$ cat config.mk
export PLATFORM = ihp-sg13g2
export DESIGN_NAME = reg_j_digit_tx
export DESIGN_NICKNAME = d
export VERILOG_FILES = /design/src/rtl/reg_j_digit_tx.sv
export SDC_FILE = /design/constraint.sdc
export NUM_CORES = 1
export LEC_CHECK = 0
export BUFFER_PORTS_ARGS = -buffer_cell sg13g2_buf_1
export CAP_MARGIN = 20
export CORE_AREA = 18 18 81 84
export CTS_BUF_LIST = sg13g2_buf_4 sg13g2_buf_8 sg13g2_buf_16
export CTS_CLUSTER_SIZE = 7
export DETAILED_ROUTE_END_ITERATION = 8
export DIE_AREA = 0 0 99 102
export GPL_TIMING_DRIVEN = 0
export PLACE_DENSITY = 0.79
export SYNTH_ARGS = -nofsm -noshare
export SYNTH_HDL_FRONTEND = slang
export SYNTH_SLANG_ARGS = --single-unit
$ cat constraint.sdc
create_clock -name clk -period 2 [get_ports clk]
set_input_delay 0.2 -clock clk [delete_from_list [all_inputs] [get_ports clk]]
set_output_delay 0.2 -clock clk [all_outputs]
set_load 0.005 [all_outputs]
$ cat src/rtl/reg_j_digit_tx.sv
// Octal digit serialiser: captures a WIDTH-bit word and emits it one 3-bit field
// per valid/ready handshake, MSB-first or LSB-first, with zero-bubble back-to-back loads.
module reg_j_digit_tx #(
    parameter int WIDTH     = 12,
    parameter bit MSB_FIRST = 1'b1
) (
    input  logic                          clk,
    input  logic                          rst_n,
    input  logic                          load_valid,
    output logic                          load_ready,
    input  logic [WIDTH-1:0]              load_word,
    input  logic                          flush,
    output logic                          dig_valid,
    input  logic                          dig_ready,
    output logic [2:0]                    dig_data,
    output logic [$clog2(WIDTH/3)-1:0]    dig_idx,
    output logic                          dig_last,
    output logic                          busy
);

    localparam int N  = WIDTH / 3;
    localparam int IW = $clog2(N);

    typedef enum logic {IDLE, SEND} state_t;

    state_t          state_q, state_d;
    logic [WIDTH-1:0] shreg_q, shreg_d;
    logic [IW-1:0]   cnt_q, cnt_d;
    logic [IW-1:0]   idx_q, idx_d;
    logic            last_q, last_d;
    logic [IW-1:0]   cnt_inc;
    logic            xfer;
    logic            accept;

    assign dig_valid  = (state_q == SEND);
    assign busy       = (state_q == SEND);
    assign dig_idx    = idx_q;
    assign dig_last   = last_q;
    // The current digit always sits at the end of the shift register that leaves first.
    assign dig_data   = MSB_FIRST ? shreg_q[WIDTH-1 -: 3] : shreg_q[2:0];

    assign xfer       = dig_valid && dig_ready;
    assign load_ready = (state_q == IDLE) || (xfer && last_q && !flush);
    assign accept     = load_valid && load_ready;
    assign cnt_inc    = cnt_q + IW'(1);

    // NOTE: every variable gets its hold value first so no path leaves it unassigned (no latch).
    always_comb begin
        state_d = state_q;
        shreg_d = shreg_q;
        cnt_d   = cnt_q;
        idx_d   = idx_q;
        last_d  = last_q;
        if (flush && (state_q == SEND)) begin
            state_d = IDLE;
            shreg_d = '0;
            cnt_d   = '0;
            idx_d   = '0;
            last_d  = 1'b0;
        end else if (accept) begin
            state_d = SEND;
            shreg_d = load_word;
            cnt_d   = '0;
            idx_d   = MSB_FIRST ? IW'(N - 1) : {IW{1'b0}};
            last_d  = (N == 1);
        end else if (xfer) begin
            if (last_q) begin
                state_d = IDLE;
                shreg_d = '0;
                cnt_d   = '0;
                idx_d   = '0;
                last_d  = 1'b0;
            end else begin
                shreg_d = MSB_FIRST ? {shreg_q[WIDTH-4:0], 3'b000}
                                    : {3'b000, shreg_q[WIDTH-1:3]};
                cnt_d   = cnt_inc;
                idx_d   = MSB_FIRST ? idx_q - IW'(1) : idx_q + IW'(1);
                last_d  = (cnt_inc == IW'(N - 1));
            end
        end
    end

    // NOTE: state registers use non-blocking assignments so all update together at the edge.
    always_ff @(posedge clk) begin
        if (!rst_n) begin
            state_q <= IDLE;
            shreg_q <= '0;
            cnt_q   <= '0;
            idx_q   <= '0;
            last_q  <= 1'b0;
        end else begin
            state_q <= state_d;
            shreg_q <= shreg_d;
            cnt_q   <= cnt_d;
            idx_q   <= idx_d;
            last_q  <= last_d;
        end
    end

endmodule

==> flow_summary.toml, run 1 <==
[worst_setup_path]
reg2reg_depth = 8
critPathArrivalTime_ns = 1.24
crit_fanout = 8
crit_type = "flip-flop to output pin"
rrSetupSlack_ns = 0.59
required_ns = 1.80
setup.worst_path.end_class = "output pin"
worst_setup_path_start_kind = "flip-flop"

[clock_network]
cts.htree.levels = 2
cts_post_setup_buffers_inserted = 0
tritoncts_clock_tree = "built"
tritoncts.num_buffers = 5
ctsHoldBuffers = 0
cts_root_buf = "sg13g2_buf_4"
cts.repair.resized = 0
clock_sinks = 18
clk_pin_slew_worst_paths_ns = 0.04
cts-root-to-sink-buffers = 2
insertion_delay_ns = 0.19

[place]
numPortBuffers = 23
finalWeightedCongestion = 0.474
place_ws_ns = 0.618
dp.final_hpwl_um = 2970

[global_routing]
first_pass_grt_wire_length_um = 6110
antenna_found_initial = 0
global_route.usage.total = 0.0554
grt_max_degree = 9
grt_pass1_vias = 1030
grt_overflow = 0

[synth]
netlist_instances = 125
post_synth.cell_area_avg_um2 = 15.6
synth_top_cell_by_area = "sg13g2_dfrbpq_1"
synth.yosys.seq_area_share = 0.451
ys_seq_elements = 18
netlist.area_leader.share = 0.451
yosysUniqueCellTypes = 24
post_synth_main_area_contributors = "sg13g2_dfrbpq_1 45%, sg13g2_nor2_1 9.7%, sg13g2_a221oi_1 7.4%, sg13g2_or3_1 5.2%, sg13g2_o21ai_1 4.6%"
syn-cell-area_um2 = 1950
yosys_warnings = 1

[sta]
final-setup-viol-count = 0
setup_slack_ns = 0.556
timing.fmax_ghz = 0.693
fin_setup_tns_ns = 0
timing.final.crit_period_ns = 1.44
tightest_slew_ns = 0.255
drv_fanout = 0
hold_viol = 0
max_slew_margin = 0.898
hold_slack_ns = 0.182
fin_worst_skew_ns = 0.00153
final_max_slew_viol_count = 0
unrepaired_setup_endpoints_after_global_routing = "false"
period_utilisation_layout = 0.722

[min_path]
timing.hold.worst.class = "input port to flip-flop"
min_delay_path_depth = 3

[die]
die-height_um = 102
io_pins = 26
initial_core_util = 0.487
die_width_um = 99
tap_cells = 0
num_rows = 17
core-area_um2 = 4010
die-area_um2 = 10100

[final_layout]
area_growth_pct = 22.5
share_of_cells_above_drive_strength_1 = 0.0718
antenna_cells_inserted = 0
final_nets = 198

[route]
detail_route.iter0.violations = 75
drc_errors = 0
detail_route.vias_per_cell = 5.85
antenna_violating_nets_post_route = 0
routed_wirelength_um = 3710
detailedRoute.firstPassIterationCount = 4
via_count = 1058
post_drt_wl_per_cell_um = 20.5

[pwr]
power_switching_share = 0.193
power_frac_clock = 0.211
power_spent_charging_and_discharging_nets_uw = 161
cellPowerDensity_nw_per_um2 = 349
vdd.ir_drop.worst_uv = 2450
power_leakage_uw = 0.110
comb_power_share = 0.146
p_int_uw = 674
pwr-share-seq = 0.643

[run]
maxCapViolations = 0

[outcome]
status = "finished, final reports clean"
==> sequential cells by signal, summed over array words and instances, names as in the netlist <==
| signal | count |
|---|---|
| busy | 1 |
| dig_last | 1 |
| dig_idx | 2 |
| shreg_q | 12 |
| cnt_q | 2 |
==> final timing paths <==
path | end | from
hold reg to reg | shreg_q[1] | shreg_q[1]
setup / recovery | load_ready | busy
hold / removal | shreg_q[5] | rst_n
setup reg to reg | shreg_q[10] | dig_last
==> power by group through the flow <==
stage | clock (uW) | sequential (uW) | combinational (uW)
6_report | 176 | 537 | 122
5_1_grt | 204 | 539 | 138
4_1_cts | 183 | 536 | 123
3_5_place_dp | 0 | 542 | 122
3_3_place_gp | 0 | 541 | 114
2_1_floorplan | 0 | 538 | 84.3
==> layout make-up <==
cell class	count	area [um^2]
plain buffers	13	171
clock buffers	5	72.6
clock inverters	2	10.9
fillers	230	1620
inverters	3	16.3
multi-input cells	90	878
flip-flops and latches	18	882
tie cells	18	131
repair buffers	32	232
==> metrics by stage <==
step	std cells	instance area, um^2	power (uW)	utilization
after floorplan	142	2080	622	-
after global placement	165	2240	654	0.560
after detailed placement	174	2310	664	0.576
after CTS	181	2390	842	0.597
after global routing	181	2390	882	0.597
final	181	2390	835	0.597
==> placed cells by master, fill, tap and decap left out, types with 3 or more instances in the layout <==
master           count
sg13g2_nand3_1       8
sg13g2_nand3b_1      3
sg13g2_buf_2         3
sg13g2_inv_1         5
sg13g2_tiehi        18
sg13g2_nand2_1       7
sg13g2_dfrbpq_1     18
sg13g2_buf_4         5
sg13g2_a221oi_1     10
sg13g2_buf_1        39
sg13g2_nor2_1       26
sg13g2_a22oi_1       3
sg13g2_or3_1         8
sg13g2_a21oi_1       6
sg13g2_o21ai_1      10
==> metal layers <==
layer   up-vias  track usage  wire [um]
Metal1      546            -          -
Metal2      465        0.134       1840
Metal3       45       0.0914       1690
Metal4        2            0        168
Metal5        -            0         22
==> synthesized netlist by cell type <==
master / n
sg13g2_nor2_1: 26
sg13g2_nor2_2: 1
sg13g2_inv_1: 3
sg13g2_dfrbpq_1: 18
sg13g2_nand3_1: 8
sg13g2_buf_2: 3
sg13g2_nand3b_1: 3
sg13g2_nand2_1: 7
sg13g2_mux2_1: 1
sg13g2_a22oi_1: 3
sg13g2_or2_1: 1
sg13g2_o21ai_1: 10
sg13g2_buf_1: 7
sg13g2_a21oi_1: 6
sg13g2_tiehi: 1
sg13g2_a21oi_2: 1
sg13g2_or3_1: 8
sg13g2_buf_16: 1
sg13g2_nor3_1: 1
sg13g2_nor2b_1: 2
sg13g2_or4_1: 1
sg13g2_buf_8: 2
sg13g2_nand2b_1: 1
sg13g2_a221oi_1: 10
==> cells by family after synthesis <==
logic type / Yosys count / share of synthesized area
other cells: 1 / 0.00371
simple gates: 59 / 0.267
mux: 1 / 0.00929
compound gates: 30 / 0.173
flops: 18 / 0.451
buf+inv: 16 / 0.0956
==> worst max-delay path: stages, from the launching register on <==
cell and delay, ns:
sg13g2_dfrbpq_1 0.26, sg13g2_buf_2 0.12, sg13g2_buf_1 0.16, sg13g2_buf_2 0.13
sg13g2_buf_1 0.17, sg13g2_nand2_1 0.12, sg13g2_buf_1 0.10
No activity file was read; power rests on OpenSTA's default activity.
==> inputs of run 2 (changes only) <==
==> constraint.sdc (replaced) <==
create_clock -name clk -period 1.4 [get_ports clk]
set_input_delay 0.14 -clock clk [delete_from_list [all_inputs] [get_ports clk]]
set_output_delay 0.14 -clock clk [all_outputs]
set_load 0.005 [all_outputs]
==> run 2 against run 1 <==
- critical path depth is the same
- sequential share of layout area decreased by 0.48 points
- register-to-register slack worse by 0.42 ns
- first-iteration DRC count shrank 4.0%
- largest power group unchanged
==> flow_summary.toml, run 2 (synthesis gave the netlist of run 1 again) <==
[outcome]
status = "finished, final reports clean"

[place]
finalWeightedCongestion = 0.474
dp.final_hpwl_um = 2970
placedCellCount = 174
place_ws_ns = 0.0183
numPortBuffers = 23

[worst_setup_path]
worstPathCellList = "buf_2 -> buf_1 -> buf_2 -> buf_2 -> nand2_1 -> buf_1"
worst_setup_path_start_kind = "flip-flop"
rrSetupSlack_ns = 0.17
timing.critical_path.slowest_stage_cell = "sg13g2_dfrbpq_2"
critical_path.top_delay_family = "buffers and inverters"
crit_buf_inv = 5
crit_fanout = 8
reg2reg_depth = 8
worst_r2r_startpoint = "dig_last"
required_ns = 1.26
critical-path-max-stage-delay_ns = 0.23
crit_type = "flip-flop to output pin"
critPathArrivalTime_ns = 1.12
worst_setup_path_startpoint = "busy"
endpoint_of_the_lowest_slack_register_to_register_path = "shreg_q[10]"
setup.worst_path.end_class = "output pin"
crit_top_cell = "sg13g2_buf_2"
number_of_gates_on_the_worst_path_with_buffers_counted = 6

[clock_network]
insertion_delay_ns = 0.19
cts.htree.levels = 2
tritoncts.num_buffers = 5
cts_root_buf = "sg13g2_buf_4"
clk_pin_slew_worst_paths_ns = 0.04
tritoncts_clock_tree = "built"
clock_sinks = 18
ctsHoldBuffers = 0
cts-root-to-sink-buffers = 2

[final_layout]
mostFrequentLayoutCell = "sg13g2_buf_1"
layout_common_cells = "40 x sg13g2_buf_1, 26 x sg13g2_nor2_1, 18 x sg13g2_tiehi"
area_growth_pct = 24.3
regMostFlops = "shreg_q"
share_of_cells_above_drive_strength_1 = 0.0919
final-instance-count-excl-fill = 185
final_nets = 202
num-fill-cells = 229
largest_register_ff_count = 12
antenna_cells_inserted = 0
core_util_final = 0.606

[sta]
hold_viol = 0
unrepaired_setup_endpoints_after_global_routing = "false"
tightest_slew_ns = 0.252
fin_worst_skew_ns = 0.00168
timing.final.crit_period_ns = 1.26
period_utilisation_layout = 0.898
setup_slack_ns = 0.143
fin_setup_tns_ns = 0
final-setup-viol-count = 0
max_slew_margin = 0.899
final_max_slew_viol_count = 0
timing.fmax_ghz = 0.796
drv_fanout = 0
hold_slack_ns = 0.125

[die]
die_width_um = 99
die-area_um2 = 10100
io_pins = 26
tap_cells = 0
initial_core_util = 0.487
num_rows = 17
core-area_um2 = 4010
die-height_um = 102

[route]
detail_route.iter0.violations = 72
wirelength_metal2_um = 1890
detail_route.vias_per_cell = 5.70
drc_errors = 0
antenna_violating_nets_post_route = 0
dr_wl_metal3_um = 1710
wl_metal4_um = 130
dr.max_layer_used = "Metal5"
detailedRoute.firstPassIterationCount = 4
routed_wirelength_um = 3750
post_drt_wl_per_cell_um = 20.3
via_count = 1054

[global_routing]
antenna_found_initial = 0
grt_pass1_vias = 1029
grt_max_degree = 9
first_pass_grt_wire_length_um = 6110
grt_overflow = 0
global_route.usage.total = 0.0554

[min_path]
timing.hold.worst.class = "input port to flip-flop"
hold_path.startpoint = "rst_n"
worst_hold_path.endpoint = "shreg_q[5]"
min_delay_path_depth = 3

[run]
maxCapViolations = 0

[pwr]
vdd.ir_drop.worst_uv = 3550
cellPowerDensity_nw_per_um2 = 494
power_leakage_uw = 0.108
-- run 2: cell count changes in the layout (fill, tap and decap cells not counted), sizes merged --
cell  before  now
buf       50   54
-- run 2: final cells by class --
cell class	count	area, um^2	area share
inverter	3	16.3	0.00672
clock inverter	2	10.9	0.00448
multi-input combinational	90	878	0.361
buffer	13	171	0.0702
sequential	18	884	0.364
timing repair buffer	36	267	0.110
clock buffer	5	72.6	0.0299
tie	18	131	0.0538
-- run 2: stage by stage --
stage / power, uW / instance area, um^2
after floorplan: 889 / 2080
after global placement: 935 / 2240
after detailed placement: 948 / 2310
after CTS: 1200 / 2390
after global routing: 1270 / 2430
final: 1200 / 2430
-- run 2: worst max-delay path by stage --
stage                             end  slack, ns
after CTS                  shreg_q[3]      0.008
after detailed placement   shreg_q[3]       0.02
after global routing       load_ready       0.03
after global placement     shreg_q[1]       0.37
final                      load_ready       0.14
after floorplan           shreg_q[10]       0.50
-- run 2: worst register-to-register path: cells and delay by family, from the launching register on --
family	cells	stage delay, ns
AOI/OAI and AO/OA	2	0.27
buffers and inverters	4	0.42
and+or+nand+nor	2	0.22
DFF	1	0.20
-- run 2: power by group --
group	internal [uW]	switching (uW)	total, uW
clock	135	117	252
sequential	748	19.9	767
combinational	84.1	95.4	179
total	967	232	1200
-- run 2: per-layer routing --
| metal | up-vias | global-route usage |
|---|---|---|
| Metal1 | 556 | - |
| Metal4 | 2 | 0 |
| Metal3 | 30 | 0.0914 |
| Metal5 | - | 0 |
| Metal2 | 466 | 0.134 |
-- run 2: repair_timing --
item,4_1_cts,5_1_grt
resized for setup,0,4
pin swaps,1,1
endpoints found under the setup margin,3,10
setup buffers,0,4
